This design was run with modified .lib files in place of the original ASAP7 PDK's. Gate delays, capacitances and power were changed (see the excerpt below), so these are not the results of the original ASAP7. The PDK's .lef, .gds and wire RC files are unchanged.

## config.mk

```make
export PLATFORM = asap7
export DESIGN_NAME = tlc_input_conditioner
export DESIGN_NICKNAME = d
export VERILOG_FILES = /design/src/rtl/tlc_pkg.sv /design/src/rtl/tlc_debounce.sv /design/src/rtl/tlc_input_conditioner.sv
export SDC_FILE = /design/constraint.sdc
export NUM_CORES = 1
export LEC_CHECK = 0
export BC_NLDM_LIB_FILES = /design/modified/asap7sc7p5t_AO_RVT_FF_nldm_211120.lib /design/modified/asap7sc7p5t_INVBUF_RVT_FF_nldm_220122.lib /design/modified/asap7sc7p5t_OA_RVT_FF_nldm_211120.lib /design/modified/asap7sc7p5t_SIMPLE_RVT_FF_nldm_211120.lib /design/modified/asap7sc7p5t_SEQ_RVT_FF_nldm_220123.lib
export BUFFER_PORTS_ARGS = -buffer_cell BUFx2_ASAP7_75t_R
export CAP_MARGIN = 25
export CELL_PAD_IN_SITES_DETAIL_PLACEMENT = 0
export CELL_PAD_IN_SITES_GLOBAL_PLACEMENT = 1
export CORE_MARGIN = 1
export CORE_UTILIZATION = 48
export CORNER = BC
export CTS_CLUSTER_SIZE = 16
export DETAILED_ROUTE_END_ITERATION = 6
export GPL_TIMING_DRIVEN = 0
export PLACE_DENSITY_LB_ADDON = 0.12
export SLEW_MARGIN = 20
export SYNTH_ARGS = -nofsm -noshare
export SYNTH_HDL_FRONTEND = slang
export SYNTH_HIERARCHICAL = 1
export SYNTH_MINIMUM_KEEP_SIZE = 0
export SYNTH_SLANG_ARGS = --single-unit
export TNS_END_PERCENT = 50
```

## constraint.sdc

```tcl
# times in ps, capacitances in fF
create_clock -name clk -period 880 [get_ports clk]
set_input_delay 88 -clock clk [delete_from_list [all_inputs] [get_ports clk]]
set_output_delay 88 -clock clk [all_outputs]
set_load 0.5 [all_outputs]
```

## src/rtl/tlc_pkg.sv

```systemverilog
// Shared definitions for the traffic light controller slice: light encoding,
// default time-of-day sizing and the peak-window membership rule.
package tlc_pkg;

  typedef enum logic [1:0] {
    GREEN = 2'd0,
    AMBER = 2'd1,
    RED   = 2'd2
  } light_t;

  localparam int DAY_MINUTES_DEF = 1440;
  localparam int MINW            = 11;

  // A window with start > end wraps through midnight; start == end is empty.
  function automatic logic peak_window_hit(input int minute,
                                           input int start_min,
                                           input int end_min);
    if (start_min <= end_min)
      return (minute >= start_min) && (minute < end_min);
    return (minute >= start_min) || (minute < end_min);
  endfunction

endpackage

```

## src/rtl/tlc_debounce.sv

```systemverilog
// Two-flop synchroniser followed by a stability counter; the output only
// follows the synced input after DEBOUNCE_CYCLES consecutive differing cycles.
module tlc_debounce
  import tlc_pkg::*;
#(
  parameter int DEBOUNCE_CYCLES = 4
) (
  input  logic clk,
  input  logic reset,
  input  logic raw,
  output logic debounced
);

  localparam int CW = (DEBOUNCE_CYCLES > 1) ? $clog2(DEBOUNCE_CYCLES) : 1;
  localparam logic [CW-1:0] CNT_LAST = CW'(DEBOUNCE_CYCLES - 1);

  logic          sync1_reg;
  logic          sync2_reg;
  logic          out_reg;
  logic          out_next;
  logic [CW-1:0] cnt_reg;
  logic [CW-1:0] cnt_next;

  // Any cycle where synced and output agree restarts the stability count.
  always_comb begin
    cnt_next = '0;
    out_next = out_reg;
    if (sync2_reg != out_reg) begin
      if (cnt_reg == CNT_LAST)
        out_next = sync2_reg;
      else
        cnt_next = cnt_reg + 1'b1;
    end
  end

  always_ff @(posedge clk) begin
    if (!reset) begin
      sync1_reg <= 1'b0;
      sync2_reg <= 1'b0;
      cnt_reg   <= '0;
      out_reg   <= 1'b0;
    end else begin
      sync1_reg <= raw;
      sync2_reg <= sync1_reg;
      cnt_reg   <= cnt_next;
      out_reg   <= out_next;
    end
  end

  assign debounced = out_reg;

endmodule

```

## src/rtl/tlc_input_conditioner.sv

```systemverilog
// Input stage for the traffic light controller: debounced sensors, minute-of-day
// time base, programmable peak window with override, per-sensor stuck-high flags.
module tlc_input_conditioner
  import tlc_pkg::*;
#(
  parameter int DEBOUNCE_CYCLES = 4,
  parameter int TICKS_PER_MIN   = 60,
  parameter int DAY_MINUTES     = DAY_MINUTES_DEF,
  parameter int PEAK_START_MIN  = 480,
  parameter int PEAK_END_MIN    = 600,
  parameter int STUCK_MIN       = 10,
  parameter int MINW            = tlc_pkg::MINW
) (
  input  logic            clk,
  input  logic            reset,
  input  logic            sensor1_raw,
  input  logic            sensor2_raw,
  input  logic            peak_ovr_en,
  input  logic            peak_ovr_val,
  input  logic            time_load,
  input  logic [MINW-1:0] time_load_min,
  output logic            sensor1,
  output logic            sensor2,
  output logic            peak,
  output logic [MINW-1:0] minute_of_day,
  output logic [1:0]      sensor_fault,
  output logic            load_err
);

  localparam int TW = (TICKS_PER_MIN > 1) ? $clog2(TICKS_PER_MIN) : 1;
  localparam int SW = (STUCK_MIN > 0) ? $clog2(STUCK_MIN + 1) : 1;
  localparam logic [TW-1:0]   TICK_LAST   = TW'(TICKS_PER_MIN - 1);
  localparam logic [MINW-1:0] MINUTE_LAST = MINW'(DAY_MINUTES - 1);
  localparam logic [SW-1:0]   STUCK_SAT   = SW'(STUCK_MIN);

  logic [TW-1:0]   tick_reg;
  logic [TW-1:0]   tick_next;
  logic [MINW-1:0] minute_reg;
  logic [MINW-1:0] minute_next;
  logic            peak_reg;
  logic            peak_next;
  logic            load_err_reg;
  logic            load_ok;
  logic            load_bad;
  logic            minute_step;
  logic [1:0]      raw_vec;
  logic [1:0]      deb_vec;
  logic [1:0]      fault_vec;

  assign raw_vec     = {sensor2_raw, sensor1_raw};
  assign load_ok     = time_load && (time_load_min <= MINUTE_LAST);
  assign load_bad    = time_load && !load_ok;
  // A valid load replaces the rollover, so it never counts toward stuck time.
  assign minute_step = (tick_reg == TICK_LAST) && !load_ok;

  always_comb begin
    tick_next   = tick_reg + 1'b1;
    minute_next = minute_reg;
    if (load_ok) begin
      tick_next   = '0;
      minute_next = time_load_min;
    end else if (tick_reg == TICK_LAST) begin
      tick_next   = '0;
      minute_next = (minute_reg == MINUTE_LAST) ? '0 : minute_reg + 1'b1;
    end
  end

  always_comb begin
    peak_next = peak_window_hit(int'(minute_reg), PEAK_START_MIN, PEAK_END_MIN);
    if (peak_ovr_en)
      peak_next = peak_ovr_val;
  end

  always_ff @(posedge clk) begin
    if (!reset) begin
      tick_reg     <= '0;
      minute_reg   <= '0;
      peak_reg     <= 1'b0;
      load_err_reg <= 1'b0;
    end else begin
      tick_reg     <= tick_next;
      minute_reg   <= minute_next;
      peak_reg     <= peak_next;
      load_err_reg <= load_bad;
    end
  end

  for (genvar gi = 0; gi < 2; gi++) begin : g_sensor
    logic [SW-1:0] stuck_reg;
    logic          fault_reg;

    tlc_debounce #(
      .DEBOUNCE_CYCLES(DEBOUNCE_CYCLES)
    ) u_debounce (
      .clk      (clk),
      .reset    (reset),
      .raw      (raw_vec[gi]),
      .debounced(deb_vec[gi])
    );

    // Counts whole minutes spent high; saturates so the flag stays set.
    always_ff @(posedge clk) begin
      if (!reset || !deb_vec[gi]) begin
        stuck_reg <= '0;
        fault_reg <= 1'b0;
      end else if (minute_step && (stuck_reg != STUCK_SAT)) begin
        stuck_reg <= stuck_reg + 1'b1;
        if ((stuck_reg + 1'b1) == STUCK_SAT)
          fault_reg <= 1'b1;
      end
    end

    assign fault_vec[gi] = fault_reg;
  end

  assign sensor1       = deb_vec[0];
  assign sensor2       = deb_vec[1];
  assign peak          = peak_reg;
  assign minute_of_day = minute_reg;
  assign sensor_fault  = fault_vec;
  assign load_err      = load_err_reg;

endmodule

```

## asap7_excerpts/config.mk

```make
# Excerpt of asap7/config.mk
# The design's config.mk overrides what is set with ?=.
export DONT_USE_CELLS          = *x1p*_ASAP7* *xp*_ASAP7*
export DONT_USE_CELLS          += SDF* ICG*
export MIN_ROUTING_LAYER       ?= M2
export MIN_CLK_ROUTING_LAYER   ?= M4
export MAX_ROUTING_LAYER       ?= M7
```

## asap7_excerpts/tech.lef

```lef
# Excerpt of asap7/lef/asap7_tech_1x_201209.lef
LAYER M1
  TYPE ROUTING ;
  DIRECTION VERTICAL ;
  PITCH 0.036 ;
  WIDTH 0.018 ;
END M1
LAYER M2
  TYPE ROUTING ;
  DIRECTION HORIZONTAL ;
  WIDTH 0.018 ;
  PITCH 0.045 0.036 ;
END M2
LAYER M3
  TYPE ROUTING ;
  DIRECTION VERTICAL ;
  PITCH 0.036 ;
  WIDTH 0.018 ;
END M3
LAYER M4
  TYPE ROUTING ;
  DIRECTION HORIZONTAL ;
  PITCH 0.048 ;
  WIDTH 0.024 ;
END M4
LAYER M5
  TYPE ROUTING ;
  DIRECTION VERTICAL ;
  PITCH 0.048 ;
  WIDTH 0.024 ;
END M5
LAYER M6
  TYPE ROUTING ;
  DIRECTION HORIZONTAL ;
  PITCH 0.064 ;
  WIDTH 0.032 ;
END M6
LAYER M7
  TYPE ROUTING ;
  DIRECTION VERTICAL ;
  PITCH 0.064 ;
  WIDTH 0.032 ;
  TYPE ROUTING ;
  DIRECTION VERTICAL ;
END M7
# Excerpt of asap7/lef/asap7sc7p5t_28_R_1x_220121a.lef
SITE asap7sc7p5t
  CLASS CORE ;
  SIZE 0.054 BY 0.270 ;
END asap7sc7p5t
```

## asap7_excerpts/setRC.tcl

```tcl
# Excerpt of asap7/setRC.tcl
# kohm/um and fF/um, for estimates until the routed wires are extracted.
set_layer_rc -layer M2 -resistance 4.62311E-02 -capacitance 1.84542E-01
set_layer_rc -layer M3 -resistance 3.63251E-02 -capacitance 1.53955E-01
set_layer_rc -layer M4 -resistance 2.03083E-02 -capacitance 1.89434E-01
set_layer_rc -layer M5 -resistance 1.93005E-02 -capacitance 1.71593E-01
set_layer_rc -layer M6 -resistance 1.18619E-02 -capacitance 1.76146E-01
set_layer_rc -layer M7 -resistance 1.25311E-02 -capacitance 1.47030E-01
set_wire_rc -signal -resistance 3.23151E-02 -capacitance 1.73323E-01
set_wire_rc -clock -resistance 5.13971E-02 -capacitance 1.44549E-01
```

## asap7_excerpts/modified/cells.lib

```liberty
/* modified .lib: these are not the original PDK's values */
/* Excerpt of the modified library that the flow read. Cells: for some kinds of gate, the type with
   the most instances after synthesis of run 1. It also covers part of the worst setup path after
   synthesis of run 1. Some of that path's arcs have their delay table, with only the index points
   near the path's slews and loads. Further tables are examples, with their first few index points
   only. All files have the units and conditions of the first. Everything else is left out. */
/* /design/modified/asap7sc7p5t_AO_RVT_FF_nldm_211120.lib (modified) */
library (asap7sc7p5t_AO_RVT_FF_nldm_211120) {
  delay_model : table_lookup;
  capacitive_load_unit (1,ff);
  leakage_power_unit : "1pW";
  time_unit : "1ps";
  voltage_unit : "1V";
  nom_voltage : 0.77;
  lu_table_template (delay_template_7x7_x1) {
    variable_1 : input_net_transition;
    variable_2 : total_output_net_capacitance;
  }
  cell (AO21x1_ASAP7_75t_R) {
    area : 0.08748;
    leakage_power () {
      value : 90.2166;
    }
    pin (Y) {
      direction : output;
      function : "(A1 * A2) + (B)";
    }
    pin (A1) {
      direction : input;
      capacitance : 0.725409;
    }
    pin (A2) {
      direction : input;
      capacitance : 0.741982;
    }
    pin (B) {
      direction : input;
      capacitance : 0.742322;
    }
  }
  cell (AOI211x1_ASAP7_75t_R) {
    area : 0.17496;
    pin (Y) {
      direction : output;
      function : "(!A1 * !B * !C) + (!A2 * !B * !C)";
      timing () {
        related_pin : "A2";
        timing_sense : negative_unate;
        timing_type : combinational;
        cell_fall (delay_template_7x7_x1) {
          index_1 ("20, 40, 80");
          index_2 ("5.76, 11.52, 23.04");
          values ( \
            "52.2306, 85.0302, 150.771", \
            "60.8584, 94.0158, 159.256", \
            "77.8378, 111.795, 177.756" \
          );
        }
      }
    }
    pin (A1) {
      direction : input;
      capacitance : 1.07145;
    }
    pin (A2) {
      direction : input;
      capacitance : 1.16649;
    }
    pin (B) {
      direction : input;
      capacitance : 1.14084;
    }
    pin (C) {
      direction : input;
      capacitance : 1.23983;
    }
  }
}
/* /design/modified/asap7sc7p5t_INVBUF_RVT_FF_nldm_220122.lib (modified) */
library (asap7sc7p5t_INVBUF_RVT_FF_nldm_211120) {
  lu_table_template (delay_template_7x7_x1) {
    variable_1 : input_net_transition;
    variable_2 : total_output_net_capacitance;
  }
  power_lut_template (power_template_7x7_x1) {
    variable_1 : input_transition_time;
    variable_2 : total_output_net_capacitance;
  }
  cell (BUFx2_ASAP7_75t_R) {
    area : 0.0729;
    leakage_power () {
      value : 76.5412;
    }
    pin (Y) {
      direction : output;
      function : "A";
      timing () {
        related_pin : "A";
        timing_sense : positive_unate;
        timing_type : combinational;
        cell_rise (delay_template_7x7_x1) {
          index_1 ("5, 10, 20");
          index_2 ("1.44, 2.88, 5.76");
          values ( \
            "20.7895, 24.5362, 31.18", \
            "23.2875, 27.0247, 33.6725", \
            "27.7145, 31.4283, 38.0593" \
          );
        }
      }
    }
    pin (A) {
      direction : input;
      capacitance : 0.588583;
    }
  }
  cell (INVx1_ASAP7_75t_R) {
    area : 0.04374;
    leakage_power () {
      value : 34.5732;
    }
    pin (Y) {
      direction : output;
      function : "!A";
      timing () {
        related_pin : "A";
        timing_sense : negative_unate;
        timing_type : combinational;
        cell_rise (delay_template_7x7_x1) {
          index_1 ("5, 10");
          index_2 ("0.72, 1.44");
          values ( \
            "10.3991, 14.3532", \
            "13.3584, 17.7203" \
          );
        }
      }
      internal_power () {
        related_pin : "A";
        rise_power (power_template_7x7_x1) {
          index_1 ("5, 10");
          index_2 ("0.72, 1.44, 2.88");
          values ( \
            "0.221682, 0.228312, 0.233752", \
            "0.213442, 0.217432, 0.22147" \
          );
        }
      }
    }
    pin (A) {
      direction : input;
      capacitance : 0.875156;
    }
  }
}
/* /design/modified/asap7sc7p5t_OA_RVT_FF_nldm_211120.lib (modified) */
library (asap7sc7p5t_OA_RVT_FF_nldm_211120) {
  lu_table_template (delay_template_7x7_x1) {
    variable_1 : input_net_transition;
    variable_2 : total_output_net_capacitance;
  }
  cell (OA211x2_ASAP7_75t_R) {
    area : 0.11664;
    leakage_power () {
      value : 72.5142;
    }
    pin (Y) {
      direction : output;
      function : "(A1 * B * C) + (A2 * B * C)";
      timing () {
        related_pin : "A2";
        timing_sense : positive_unate;
        timing_type : combinational;
        cell_rise (delay_template_7x7_x1) {
          index_1 ("20, 40");
          index_2 ("1.44, 2.88");
          values ( \
            "30.2878, 34.0384", \
            "35.7877, 39.633" \
          );
        }
      }
    }
    pin (A1) {
      direction : input;
      capacitance : 0.773867;
    }
    pin (A2) {
      direction : input;
      capacitance : 0.815699;
    }
    pin (B) {
      direction : input;
      capacitance : 0.624934;
    }
    pin (C) {
      direction : input;
      capacitance : 0.639583;
    }
  }
}
/* /design/modified/asap7sc7p5t_SIMPLE_RVT_FF_nldm_211120.lib (modified) */
library (asap7sc7p5t_SIMPLE_RVT_FF_nldm_250407) {
  lu_table_template (delay_template_7x7) {
    variable_1 : input_net_transition;
    variable_2 : total_output_net_capacitance;
  }
  power_lut_template (power_template_7x7) {
    variable_1 : input_transition_time;
    variable_2 : total_output_net_capacitance;
  }
  cell (AND2x2_ASAP7_75t_R) {
    area : 0.08748;
    cell_leakage_power : 66.7143;
    leakage_power () {
      value : 66.7143;
    }
    pin (Y) {
      direction : output;
      function : "(A * B)";
      internal_power () {
        related_pin : "B";
        rise_power (power_template_7x7) {
          index_1 ("5, 10");
          index_2 ("1.44, 2.88, 5.76");
          values ( \
            "0.76804, 0.793688, 0.818374", \
            "0.756427, 0.778845, 0.806029" \
          );
        }
      }
    }
    pin (A) {
      direction : input;
      capacitance : 0.605114;
    }
    pin (B) {
      direction : input;
      capacitance : 0.617402;
    }
  }
  cell (AND5x1_ASAP7_75t_R) {
    area : 0.11664;
    pin (Y) {
      direction : output;
      function : "(A * B * C * D * E)";
      timing () {
        related_pin : "E";
        timing_sense : positive_unate;
        timing_type : combinational;
        cell_rise (delay_template_7x7) {
          index_1 ("40, 80");
          index_2 ("5.76, 11.52, 23.04");
          values ( \
            "70.0776, 94.1849, 140.217", \
            "72.9907, 97.372, 143.516" \
          );
        }
      }
    }
    pin (A) {
      direction : input;
      capacitance : 0.605386;
    }
    pin (B) {
      direction : input;
      capacitance : 0.557512;
    }
    pin (C) {
      direction : input;
      capacitance : 0.556;
    }
    pin (D) {
      direction : input;
      capacitance : 0.555655;
    }
    pin (E) {
      direction : input;
      capacitance : 0.599633;
    }
  }
  cell (NAND2x1_ASAP7_75t_R) {
    area : 0.08748;
    cell_leakage_power : 102.962;
    leakage_power () {
      value : 102.962;
    }
    pin (Y) {
      direction : output;
      function : "(!A) + (!B)";
      timing () {
        related_pin : "A";
        timing_sense : negative_unate;
        timing_type : combinational;
        cell_rise (delay_template_7x7) {
          index_1 ("5, 10, 20");
          index_2 ("0.72, 1.44");
          values ( \
            "12.4079, 15.6115", \
            "15.0304, 18.2531", \
            "19.6709, 23.5054" \
          );
        }
      }
    }
    pin (A) {
      direction : input;
      capacitance : 1.39188;
    }
    pin (B) {
      direction : input;
      capacitance : 1.39391;
    }
  }
  cell (NOR2x1_ASAP7_75t_R) {
    area : 0.08748;
    cell_leakage_power : 63.7633;
    leakage_power () {
      value : 63.7633;
    }
    pin (Y) {
      direction : output;
      function : "(!A * !B)";
      timing () {
        related_pin : "B";
        timing_sense : negative_unate;
        timing_type : combinational;
        cell_rise (delay_template_7x7) {
          index_1 ("80, 160");
          index_2 ("5.76, 11.52");
          values ( \
            "51.9265, 76.5262", \
            "67.4504, 99.9846" \
          );
        }
      }
    }
    pin (A) {
      direction : input;
      capacitance : 1.42717;
    }
    pin (B) {
      direction : input;
      capacitance : 1.44649;
    }
  }
  cell (OR4x1_ASAP7_75t_R) {
    area : 0.10206;
    cell_leakage_power : 64.1927;
    leakage_power () {
      value : 64.1927;
    }
    pin (Y) {
      direction : output;
      function : "(A) + (B) + (C) + (D)";
      timing () {
        related_pin : "A";
        timing_sense : positive_unate;
        timing_type : combinational;
        cell_rise (delay_template_7x7) {
          index_1 ("5, 10");
          index_2 ("0.72, 1.44, 2.88");
          values ( \
            "14.6002, 17.6147, 23.2683", \
            "16.6863, 19.7045, 25.3746" \
          );
        }
      }
    }
    pin (A) {
      direction : input;
      capacitance : 0.801455;
    }
    pin (B) {
      direction : input;
      capacitance : 0.748647;
    }
    pin (C) {
      direction : input;
      capacitance : 0.747047;
    }
    pin (D) {
      direction : input;
      capacitance : 0.76914;
    }
  }
  cell (XOR2x1_ASAP7_75t_R) {
    area : 0.17496;
    cell_leakage_power : 229.17;
    leakage_power () {
      value : 229.17;
    }
    pin (Y) {
      direction : output;
      function : "(A * !B) + (!A * B)";
      timing () {
        related_pin : "A";
        timing_sense : non_unate;
        timing_type : combinational;
        cell_rise (delay_template_7x7) {
          index_1 ("5, 10, 20");
          index_2 ("0.72, 1.44, 2.88");
          values ( \
            "12.0784, 15.0098, 20.6826", \
            "13.7607, 16.7056, 22.4218", \
            "16.3615, 19.7651, 25.8713" \
          );
        }
      }
    }
    pin (A) {
      direction : input;
      capacitance : 1.70045;
    }
    pin (B) {
      direction : input;
      capacitance : 1.69692;
    }
  }
}
/* /design/modified/asap7sc7p5t_SEQ_RVT_FF_nldm_220123.lib (modified) */
library (asap7sc7p5t_SEQ_RVT_FF_nldm_220123) {
  lu_table_template (delay_template_7x7) {
    variable_1 : input_net_transition;
    variable_2 : total_output_net_capacitance;
  }
  power_lut_template (passive_power_template_7x1) {
    variable_1 : input_transition_time;
  }
  cell (DFFHQNx1_ASAP7_75t_R) {
    area : 0.2916;
    leakage_power () {
      value : 103.982;
    }
    pin (QN) {
      direction : output;
      function : "IQN";
      timing () {
        related_pin : "CLK";
        timing_sense : non_unate;
        timing_type : rising_edge;
        cell_rise (delay_template_7x7) {
          index_1 ("5, 10, 20");
          index_2 ("0.72, 1.44, 2.88");
          values ( \
            "41.5185, 45.616, 52.3155", \
            "43.4532, 47.5017, 54.2088", \
            "46.6068, 50.7067, 57.405" \
          );
        }
      }
    }
    pin (CLK) {
      direction : input;
      capacitance : 0.699493;
      internal_power () {
        when : "(!D * !QN)";
        fall_power (passive_power_template_7x1) {
          index_1 ("5, 10, 20");
          values ( \
            "0.759136, 0.753008, 0.747554" \
          );
        }
      }
    }
    pin (D) {
      direction : input;
      capacitance : 0.832609;
    }
    ff (IQN,IQNN) {
      clocked_on : "CLK";
      next_state : "!D";
    }
  }
}
```

The following results are with the modified .lib, not the original.
Use of the excerpt's cells after synthesis of run 1

Instances and area:

| cell                          | count | area (µm²) |
|---|---|---|
| DFFHQNx1                      | 39    | 11.372 |
| INVx1                         | 31    | 1.356 |
| AND2x2                        | 15    | 1.312 |
| OA211x2                       | 9     | 1.050 |
| NAND2x1                       | 9     | 0.787 |
| AO21x1                        | 8     | 0.700 |
| BUFx2                         | 7     | 0.510 |
| OR4x1                         | 6     | 0.612 |
| XOR2x1                        | 4     | 0.700 |
| NOR2x1                        | 4     | 0.350 |
| AND5x1                        | 3     | 0.350 |
| AOI211x1                      | 2     | 0.350 |
| types not in the excerpt (20) | 75    | 8.471 |
| all cells                     | 212   | 27.921 |

Slew, load and delay along the worst setup path after synthesis of run 1

No wires, ideal clock.

Path type: input port to flip-flop
Input arrival: 88.0 ps

Arc by arc:

| cell     | pins  | transitions | input slew (ps) | load capacitance (fF) | arc delay (ps) | output arrival (ps) |
|---|---|---|---|---|---|---|
| OA211x2  | C->Y  | rise->rise  | 0.0             | 3.17                  | 30.1           | 118.1 |
| AOI211x1 | A2->Y | rise->fall  | 20.3            | 6.43                  | 56.2           | 174.2 |
| NOR2x1   | B->Y  | fall->rise  | 95.5            | 6.30                  | 57.4           | 231.6 |
| AND5x1   | E->Y  | rise->rise  | 77.2            | 0.82                  | 51.9           | 283.5 |
| OA211x2  | A2->Y | rise->rise  | 20.8            | 0.83                  | 28.9           | 312.4 |

Arrival time: 312.4 ps
Data required time: 861.9 ps
Slack: 549.5 ps

The following results are with the modified .lib, not the original.
==> results.sh, run 1 <==
export IMPL_synthTopCellsByArea="DFFHQNx1, INVx1, AND2x2"
export IMPL_placed_area_sq_um=32.0
export IMPL_dp_cells=300
export IMPL_start_util_pct=50.7
export IMPL_drv_slew=0
export IMPL_fin_nets=271
export IMPL_hold_viol=0
export IMPL_vias=1937
export IMPL_drtPass1Iterations=4
export IMPL_grt_pass1_wl_microns=803
export IMPL_final_common_cell="BUFx2"
export IMPL_globalRouteOverflowTotal=0
export IMPL_critPathArrivalTime_ps=400
export IMPL_finalWirelength_microns=480
export IMPL_synth_warnings=34
export IMPL_period_share_pct=38.9
export IMPL_clk_pin_slew_worst_paths_ps=60
export IMPL_path_max_fanout=10
export IMPL_synth_seq_cells=39
export IMPL_instances_no_fill=308
export IMPL_synth_fp_nets=230
export IMPL_worstSetupStartpointType="flip-flop"
export IMPL_detail_route_antenna_nets=0
export IMPL_syn_to_final_growth_pct=18.0
export IMPL_synthArstFlopShare_pct=0
export IMPL_ys_seq_area_share_pct=40.7
export IMPL_largest_reg_flops=11
export IMPL_cts_tree="done"
export IMPL_grt_max_degree=18
export IMPL_synth_cell_area_sq_um=27.9
export IMPL_status="finished, final reports clean"
export IMPL_clk_insertion_delay_late_ps=73
export IMPL_cts_path_max_buffers=2
export IMPL_slew_headroom_pct=64.1
export IMPL_fp_row_count=27
export IMPL_ys_types=32
export IMPL_drive_gt1_share_pct=41.7
export IMPL_power_density_mw_per_mm2=4960
export IMPL_die_width_microns=9.63
export IMPL_hold_class="input pin to flip-flop"
export IMPL_syn_avg_cell_area_sq_um=0.132
export IMPL_dr_wl_m3_microns=218
export IMPL_routed_top_layer="M5"
export IMPL_cts_sinks=39
export IMPL_finalSetupViolCount=0
export IMPL_root_buffer="BUFx2"
export IMPL_gr_usage_all_layers_pct=6.89
export IMPL_drt_iter0_drc=39
export IMPL_period_minus_slack_ps=342
export IMPL_die_h_microns=9.63
export IMPL_postCtsHoldBufs=0
export IMPL_port_buffers=34
export IMPL_die_area_sq_um=92.7
export IMPL_crit_required_ps=938
export IMPL_drcViolationCount=0
export IMPL_hpwlAfterDp_microns=357
export IMPL_max_freq_mhz=2920
export IMPL_ios=35
export IMPL_ys_flop_type="DFFHQNx1"
export IMPL_wl_per_cell_microns=1.56
export IMPL_worst_slew_pin_slew_ps=115
export IMPL_viasPerCell=6.29
export IMPL_nFillCells=316
export IMPL_ctsResizeCount=0
export IMPL_final_cell_mix="BUFx2, DFFHQNx1, INVx1"
export IMPL_fin_area_sq_um=32.9
export IMPL_fin_total_pwr_uw=163
export IMPL_h_tree_depth=2
export IMPL_maxCapViolations=0
export IMPL_synthDominantCellAreaShare_pct=40.7
export IMPL_power_leakage_nw=18.0
export IMPL_routed_wl_m4_microns=36
export IMPL_fin_tns_setup_ps=0
export IMPL_coreArea_sq_um=55.1
export IMPL_path_class="flip-flop to flip-flop"
export IMPL_cts_buffers=5
export IMPL_synth_top_area_cell="DFFHQNx1"
export IMPL_antenna_cells=0
export IMPL_grt_pass1_vias=1875
export IMPL_syn_inst=212
export IMPL_peakVddDrop_mv=2.39
export IMPL_cts_setup_buffers=0
export IMPL_cp_end_kind="flip-flop"
export IMPL_rsz0062_at_grt="false"
export IMPL_skew_ps=8.11
export IMPL_place_gp_congestion=0.520
export IMPL_wl_m2_microns=203
==> final timing paths <==
| path | cells after the start | slack (ps) | from | end |
|---|---|---|---|---|
| setup / recovery | 6 | 538 | tick_reg[0] | g_sensor[1].fault_reg |
| hold / removal | 2 | 33 | sensor2_raw | g_sensor[1].u_debounce/sync1_reg |
| setup reg to reg | 6 | 538 | tick_reg[0] | g_sensor[1].fault_reg |
| hold reg to reg | 2 | 68 | g_sensor[1].u_debounce/sync1_reg | g_sensor[1].u_debounce/sync2_reg |
==> routing by layer <==
| metal | up-vias | track usage [%] |
|---|---|---|
| M7 | - | 0 |
| M2 | 1020 | 16.3 |
| M5 | 0 | 2.65 |
| M3 | 93 | 12.4 |
| M4 | 24 | 2.49 |
| M1 | 800 | - |
| M6 | 0 | 0 |
==> per-stage QoR <==
step	hold WS (ps)	util, %	setup slack (ps)
floorplan	65.2	-	550
global placement	65.5	58.0	504
detailed placement	66.2	58.0	504
CTS	31.1	59.8	539
global route	28.0	59.8	531
finish	33.3	59.8	538
==> logic make-up after synthesis <==
family / synth area share (%)
and+or+nand+nor: 26.5
buffers and inverters: 8.56
AOI/OAI and AO/OA: 16.9
DFF: 40.7
xor gates and xnor gates: 7.26
==> cell type report <==
cell class | count | area [sq um] | area share [%]
Buffer | 11 | 1.04 | 3.14
Clock inverter | 2 | 0.160 | 0.487
Multi-Input combinational cell | 131 | 14.2 | 43.0
Sequential cell | 39 | 11.4 | 34.5
Tap cell | 54 | 1.57 | 4.78
Timing Repair Buffer | 34 | 2.48 | 7.53
Inverter | 31 | 1.36 | 4.12
Clock buffer | 6 | 0.802 | 2.43
==> power breakdown <==
| group | internal [mW] | switching, mW | total (mW) | leakage, nW |
|---|---|---|---|---|
| logic | 0.0115 | 0.00795 | 0.0194 | 12.9 |
| registers | 0.0725 | 0.00229 | 0.0748 | 4.40 |
| clock network | 0.0389 | 0.0303 | 0.0692 | 0.714 |
==> critical path, stage by stage (launching register included) <==
cell and delay (ps):
DFFHQNx1 73, OR3x1 40, OR4x2 56, BUFx6f 36, NOR2x1 36, AND5x1 53, OA211x2 30
==> Yosys cell counts, drive strengths merged, types with 2 or more instances <==
library cell  number
XNOR2              6
OA21               8
NAND2              9
OR4                7
AND2              15
AND4               4
AO21               8
OA211              9
OR5                5
AO22               3
AOI211             2
OAI21              6
DFFHQN            39
INV               31
AO32               4
AND5               3
AND3              19
OR2                5
BUF               11
OR3                7
XOR2               6
NOR2               4
Power figures use the tool's default switching activity.
==> run 2: changes to the inputs <==
--- a/config.mk
+++ b/config.mk
@@ -5,13 +5,14 @@
 export SDC_FILE = /design/constraint.sdc
 export NUM_CORES = 1
 export LEC_CHECK = 0
+export ABC_AREA = 1
 export BC_NLDM_LIB_FILES = /design/modified/asap7sc7p5t_AO_RVT_FF_nldm_211120.lib /design/modified/asap7sc7p5t_INVBUF_RVT_FF_nldm_220122.lib /design/modified/asap7sc7p5t_OA_RVT_FF_nldm_211120.lib /design/modified/asap7sc7p5t_SIMPLE_RVT_FF_nldm_211120.lib /design/modified/asap7sc7p5t_SEQ_RVT_FF_nldm_220123.lib
 export BUFFER_PORTS_ARGS = -buffer_cell BUFx2_ASAP7_75t_R
 export CAP_MARGIN = 25
 export CELL_PAD_IN_SITES_DETAIL_PLACEMENT = 0
 export CELL_PAD_IN_SITES_GLOBAL_PLACEMENT = 1
 export CORE_MARGIN = 1
-export CORE_UTILIZATION = 48
+export CORE_UTILIZATION = 46
 export CORNER = BC
 export CTS_CLUSTER_SIZE = 16
 export DETAILED_ROUTE_END_ITERATION = 6
==> constraint.sdc (replaced) <==
# times in ps, capacitances in fF
create_clock -name clk -period 325 [get_ports clk]
set_input_delay 32.5 -clock clk [delete_from_list [all_inputs] [get_ports clk]]
set_output_delay 32.5 -clock clk [all_outputs]
set_load 0.5 [all_outputs]
The following results are with the modified .lib, not the original.
==> run 2 against run 1 <==
Sequential power rose to 2.7 times the previous value. Utilization is 3.1 points lower. Combinational power rose to 3.7 times the previous value. Flip-flop and latch count is the same. First-iteration DRC count down 10%. Critical path type unchanged.
==> results.sh, run 2 <==
export IMPL_path_max_fanout=10
export IMPL_h_tree_depth=2
export IMPL_synth_common_cells="DFFHQNx1, INVx1, NOR2x1"
export IMPL_peakVddDrop_mv=3.10
export IMPL_die_area_sq_um=109
export IMPL_syn_to_final_growth_pct=21.5
export IMPL_power_leakage_nw=23.1
export IMPL_final_common_cell="BUFx2"
export IMPL_syn_inst=255
export IMPL_synth_seq_cells=39
export IMPL_largest_reg_flops=11
export IMPL_drive_gt1_share_pct=45.0
export IMPL_grt_max_degree=14
export IMPL_finalSetupViolCount=0
export IMPL_period_share_pct=97.0
export IMPL_synth_fp_nets=273
export IMPL_fin_total_pwr_uw=434
export IMPL_syn_avg_cell_area_sq_um=0.129
export IMPL_path_class="flip-flop to flip-flop"
export IMPL_routed_wl_m4_microns=33
export IMPL_synth_top_area_cell="DFFHQNx1"
export IMPL_maxCapViolations=0
export IMPL_worstHoldEndpoint="peak"
export IMPL_clk_pin_slew_worst_paths_ps=60
export IMPL_port_buffers=33
export IMPL_worst_slack_ps=9.84
export IMPL_cts_buffers=5
export IMPL_drtPass1Iterations=2
export IMPL_drv_slew=0
export IMPL_worstReg2RegEnd="tick_reg[1]"
export IMPL_r2r_setup_slack_ps=10
export IMPL_synthArstFlopShare_pct=0
export IMPL_fp_row_count=31
export IMPL_routed_top_layer="M5"
export IMPL_hold_viol=0
export IMPL_clk_insertion_delay_late_ps=74
export IMPL_coreArea_sq_um=70.5
export IMPL_skew_ps=7.65
export IMPL_gr_usage_all_layers_pct=6.39
export IMPL_globalRouteOverflowTotal=0
export IMPL_hold_class="input pin to flip-flop"
export IMPL_ctsResizeCount=0
export IMPL_worst_slew_pin_slew_ps=175
export IMPL_synthDominantCellAreaShare_pct=34.6
export IMPL_ios=35
export IMPL_clockPowerShare_pct=36.9
export IMPL_place_gp_congestion=0.504
export IMPL_power_density_mw_per_mm2=10900
export IMPL_fin_nets=339
export IMPL_share_seq_of_total_power_pct=46.6
export IMPL_synth_warnings=34
export IMPL_crit_required_ps=384
export IMPL_root_buffer="BUFx2"
export IMPL_status="finished, final reports clean"
export IMPL_dr_wl_m3_microns=256
export IMPL_synth_most_common_cell="DFFHQNx1"
export IMPL_die_h_microns=10.5
export IMPL_grt_pass1_wl_microns=921
export IMPL_synth_cell_area_sq_um=32.9
export IMPL_viasPerCell=5.68
export IMPL_post_route_util_pct=56.6
export IMPL_vias=2181
export IMPL_antenna_cells=0
export IMPL_sw_frac_of_total_pct=28.3
export IMPL_hold_start="peak_ovr_en"
export IMPL_cts_sinks=39
export IMPL_power_internal_uw=311
export IMPL_ys_seq_area_share_pct=34.6
export IMPL_drcViolationCount=0
export IMPL_cts_path_max_buffers=2
export IMPL_hpwlAfterDp_microns=410
export IMPL_wl_per_cell_microns=1.41
export IMPL_grt_pass1_vias=2120
export IMPL_slew_headroom_pct=45.2
export IMPL_start_util_pct=46.6
export IMPL_finalWirelength_microns=540
export IMPL_wl_m2_microns=235
export IMPL_hold_path_depth=3
export IMPL_die_width_microns=10.5
export IMPL_period_minus_slack_ps=315
export IMPL_ys_flop_type="DFFHQNx1"
export IMPL_max_freq_mhz=3170
export IMPL_cts_tree="done"
export IMPL_drt_iter0_drc=35
export IMPL_synthTopCellsByArea="DFFHQNx1, NOR2x1, XOR2x2"
export IMPL_dpl_worst_slack_ps=-2.30
export IMPL_r2r_start="tick_reg[2]"
export IMPL_ys_types=29
export IMPL_worstSetupStartpointType="flip-flop"
export IMPL_final_cell_mix="BUFx2, DFFHQNx1, INVx1"
export IMPL_rsz0062_at_grt="false"
export IMPL_cp_end_kind="flip-flop"
export IMPL_critPathArrivalTime_ps=374
export IMPL_p_sw_uw=123
export IMPL_combinationalPowerShare_pct=16.5
export IMPL_rr_worst_depth=7
export IMPL_detail_route_antenna_nets=0
-- run 2: cell types whose count changed after synthesis, sizes merged, moves of 7 or more --
cell,previous run,this run
AOI21,0,13
INV,31,40
NAND2,9,16
NOR2,4,31
NOR3,0,9
OA211,9,0
OR3,7,0
-- run 2: layout make-up --
type / count / area, sq um
fill: 397 / 30.6
multi-input combinational: 164 / 18.4
sequential: 39 / 11.4
timing repair buffer: 59 / 4.46
inverter: 40 / 1.92
tap: 62 / 1.81
buffer: 12 / 1.12
clock buffer: 6 / 0.598
clock inverter: 2 / 0.190
-- run 2: worst max-delay path by stage --
stage                           start                       end  slack (ps)
after CTS                 tick_reg[2]  g_sensor[1].stuck_reg[2]           5
after floorplan           tick_reg[2]  g_sensor[1].stuck_reg[2]          15
after global routing      tick_reg[2]               tick_reg[1]           2
final                     tick_reg[2]               tick_reg[1]          10
after detailed placement  tick_reg[2]  g_sensor[1].stuck_reg[2]          -2
after global placement    tick_reg[2]               tick_reg[2]          -1
-- run 2: what timing repair did --
item                       4_1_cts  5_1_grt
hold endpoints to repair        21        1
setup buffers                    2        5
setup endpoints to repair        6        2
pin swaps                        1        1
hold buffers                    18        1
cloned                           0        0
-- run 2: per-layer routing --
layer  vias to the layer above  GRT usage [%]
M1                         937              -
M2                        1150           14.5
M3                          70           12.3
M4                          24           2.46
M5                           0           1.91
M6                           0              0
M7                           -              0
-- run 2: cell families (layout without fill, tap and decap cells) --
group / after synthesis / count (layout) / synth area share [%]
DFF: 39 / 39 / 34.6
xor gates and xnor gates: 15 / 15 / 7.32
buffers and inverters: 52 / 119 / 9.27
AOI/OAI and AO/OA: 51 / 51 / 17.5
and+or+nand+nor: 98 / 98 / 31.3
-- run 2: power by group through the flow --
| stage | clock network [mW] | logic, mW | registers, mW |
|---|---|---|---|
| after global routing | 0.167 | 0.0744 | 0.203 |
| final | 0.160 | 0.0715 | 0.202 |
| after CTS | 0.162 | 0.0714 | 0.202 |
| after floorplan | 0 | 0.0477 | 0.206 |
| after detailed placement | 0 | 0.0647 | 0.207 |
| after global placement | 0 | 0.0648 | 0.207 |
-- run 2: per-stage QoR --
step | hold WS (ps) | cell area (sq um) | cells | setup TNS, ps
final | 2.49 | 39.9 | 384 | 0
after global routing | 1.04 | 39.9 | 384 | 0
after CTS | 0.588 | 39.4 | 378 | 0
after detailed placement | 46.1 | 37.1 | 350 | -7.59
after global placement | 45.3 | 37.1 | 350 | -4.89
after floorplan | 37.2 | 32.9 | 255 | 0
-- run 2: critical path, stage by stage, from the launching register on --
cell and delay, ps:
DFFHQNx1 66, INVx3 31, NOR2x2 21, NAND3x2 43, INVx4 26, NOR2x2 44, AND2x4 36, AND3x1 31
==> run 3: changes to the inputs <==
--- a/config.mk
+++ b/config.mk
@@ -5,14 +5,13 @@
 export SDC_FILE = /design/constraint.sdc
 export NUM_CORES = 1
 export LEC_CHECK = 0
-export ABC_AREA = 1
 export BC_NLDM_LIB_FILES = /design/modified/asap7sc7p5t_AO_RVT_FF_nldm_211120.lib /design/modified/asap7sc7p5t_INVBUF_RVT_FF_nldm_220122.lib /design/modified/asap7sc7p5t_OA_RVT_FF_nldm_211120.lib /design/modified/asap7sc7p5t_SIMPLE_RVT_FF_nldm_211120.lib /design/modified/asap7sc7p5t_SEQ_RVT_FF_nldm_220123.lib
 export BUFFER_PORTS_ARGS = -buffer_cell BUFx2_ASAP7_75t_R
 export CAP_MARGIN = 25
 export CELL_PAD_IN_SITES_DETAIL_PLACEMENT = 0
 export CELL_PAD_IN_SITES_GLOBAL_PLACEMENT = 1
 export CORE_MARGIN = 1
-export CORE_UTILIZATION = 46
+export CORE_UTILIZATION = 48
 export CORNER = BC
 export CTS_CLUSTER_SIZE = 16
 export DETAILED_ROUTE_END_ITERATION = 6
==> constraint.sdc (replaced) <==
# times in ps, capacitances in fF
create_clock -name clk -period 400 [get_ports clk]
set_input_delay 40 -clock clk [delete_from_list [all_inputs] [get_ports clk]]
set_output_delay 40 -clock clk [all_outputs]
set_load 0.5 [all_outputs]
The following results are with the modified .lib, not the original.
==> run 3 against run 2 <==
Non-clock buffer count decreased by 17. Sequential share of layout area increased by 5.4 points. Largest power group unchanged. Fmax decreased by 7.9%. Count of clock-buffer cells in the layout unchanged. Largest cell class unchanged. Critical endpoint is now g_sensor[1].fault_reg. First-iteration DRC count increased by 11%. Sequential power decreased by 19%. Worst hold slack improved by 0.94 ps.
==> results.sh, run 3 (synthesis results as in run 1) <==
export IMPL_status="finished, final reports clean"
export IMPL_peakVddDrop_mv=5.27
export IMPL_hold_path_depth=3
export IMPL_drtPass1Iterations=2
export IMPL_drcViolationCount=0
export IMPL_gr_usage_all_layers_pct=6.93
export IMPL_hpwlAfterDp_microns=357
export IMPL_finalWirelength_microns=486
export IMPL_power_leakage_nw=18.4
export IMPL_root_buffer="BUFx2"
export IMPL_globalRouteOverflowTotal=0
export IMPL_vias=2002
export IMPL_cts_buffers=5
export IMPL_detail_route_antenna_nets=0
export IMPL_cp_end_kind="flip-flop"
export IMPL_grt_pass1_vias=1892
export IMPL_worstReg2RegEnd="g_sensor[1].fault_reg"
export IMPL_finalSetupViolCount=0
export IMPL_die_width_microns=9.63
export IMPL_cts_setup_buffers=0
export IMPL_hold_start="time_load_min[6]"
export IMPL_r2r_start="tick_reg[0]"
export IMPL_path_class="flip-flop to flip-flop"
export IMPL_grt_max_degree=18
export IMPL_clk_insertion_delay_late_ps=73
export IMPL_cts_sinks=39
export IMPL_max_freq_mhz=2920
export IMPL_cts_tree="done"
export IMPL_critPathArrivalTime_ps=400
export IMPL_antenna_cells=0
export IMPL_final_cell_mix="BUFx2, DFFHQNx1, INVx1"
export IMPL_wl_per_cell_microns=1.53
export IMPL_grt_pass1_wl_microns=810
export IMPL_nFillCells=311
export IMPL_path_max_fanout=10
export IMPL_hold_worst_slack_ps=3.43
export IMPL_rr_worst_depth=6
export IMPL_period_minus_slack_ps=342
export IMPL_maxCapViolations=0
export IMPL_power_density_mw_per_mm2=10800
export IMPL_ios=35
export IMPL_r2r_setup_slack_ps=58
export IMPL_fp_row_count=27
export IMPL_cts_path_max_buffers=2
export IMPL_final_common_cell="BUFx2"
export IMPL_period_share_pct=85.6
export IMPL_rsz0062_at_grt="false"
export IMPL_syn_to_final_growth_pct=20.3
export IMPL_drive_gt1_share_pct=43.7
export IMPL_crit_required_ps=458
export IMPL_largest_reg_flops=11
export IMPL_place_gp_congestion=0.520
export IMPL_skew_ps=8.48
export IMPL_port_buffers=34
export IMPL_die_h_microns=9.63
export IMPL_worstHoldEndpoint="minute_of_day[6]"
export IMPL_drv_slew=0
export IMPL_clk_pin_slew_worst_paths_ps=60
export IMPL_fin_nets=280
export IMPL_fin_tns_setup_ps=0
export IMPL_worst_slew_pin_slew_ps=116
export IMPL_viasPerCell=6.32
export IMPL_worstSetupStartpointType="flip-flop"
export IMPL_hold_class="input pin to flip-flop"
export IMPL_start_util_pct=50.7
export IMPL_die_area_sq_um=92.7
export IMPL_coreArea_sq_um=55.1
export IMPL_h_tree_depth=2
export IMPL_drt_iter0_drc=39
export IMPL_slew_headroom_pct=63.7
export IMPL_hold_viol=0
==> run 3: cell types whose count changed in the layout (fill, tap and decap cells not counted), sizes merged, moves of 9 or more <==
cell,before,now
INV,42,33
NOR2,31,4
BUF,77,60
NOR3,9,0
AOI21,13,0
OA211,0,9
==> run 3: layer usage <==
metal | vias up | routed length, microns | GRT usage (%) | share of wire (%)
M2 | 1056 | 210 | 16.3 | 43
M7 | - | 0 | 0 | 0
M4 | 25 | 37 | 2.54 | 7.6
M6 | 0 | 0 | 0 | 0
M1 | 818 | - | - | -
M3 | 103 | 216 | 12.6 | 44
M5 | 0 | 22 | 2.65 | 4.5
==> run 3: timing repair <==
| action | in CTS | in global routing |
|---|---|---|
| endpoints found under the hold margin | 5 | 4 |
| hold buffers | 5 | 4 |
| gates resized for setup | 0 | 0 |
==> run 3: cell type report <==
class | instances | area (sq um) | area share [%]
Buffer | 11 | 1.04 | 3.08
Inverter | 31 | 1.36 | 4.04
Clock buffer | 6 | 0.802 | 2.39
Tap cell | 54 | 1.57 | 4.69
Clock inverter | 2 | 0.160 | 0.477
Sequential cell | 39 | 11.4 | 33.9
Timing Repair Buffer | 43 | 3.13 | 9.33
Multi-Input combinational cell | 131 | 14.2 | 42.1
==> run 3: worst max-delay path by stage <==
stage | slack [ps] | endpoint | startpoint | cells after the start
6_report | 58 | g_sensor[1].fault_reg | tick_reg[0] | 6
3_3_place_gp | 72 | g_sensor[1].fault_reg | tick_reg[0] | 6
3_5_place_dp | 71 | g_sensor[0].fault_reg | tick_reg[0] | 6
5_1_grt | 51 | g_sensor[1].fault_reg | tick_reg[0] | 6
2_1_floorplan | 87 | g_sensor[0].fault_reg | tick_reg[0] | 6
4_1_cts | 59 | g_sensor[1].fault_reg | tick_reg[0] | 6
==> run 3: report_power, final <==
group          internal, mW  total, mW  switching (mW)
combinational        0.0274     0.0454          0.0180
clock                0.0856      0.153          0.0671
sequential            0.159      0.164         0.00504
total                 0.272      0.363          0.0901
==> run 3: metrics by stage <==
stage                     utilization, %  cell area [sq um]  worst slack, ps  std cells  power, mW
after detailed placement            58.0               32.0             71.4        300      0.211
final                               61.0               33.6             57.7        317      0.363
after CTS                           60.4               33.3             59.3        313      0.363
after global placement              58.0               32.0             71.7        300      0.211
after floorplan                        -               27.9             87.0        212      0.197
after global routing                61.0               33.6             50.7        317      0.372
==> run 3: critical path, stage by stage, from the launching register on <==
cell and delay (ps):
DFFHQNx1 73, OR3x1 40, OR4x2 56, BUFx6f 36, NOR2x1 37, AND5x1 54
OA211x2 30
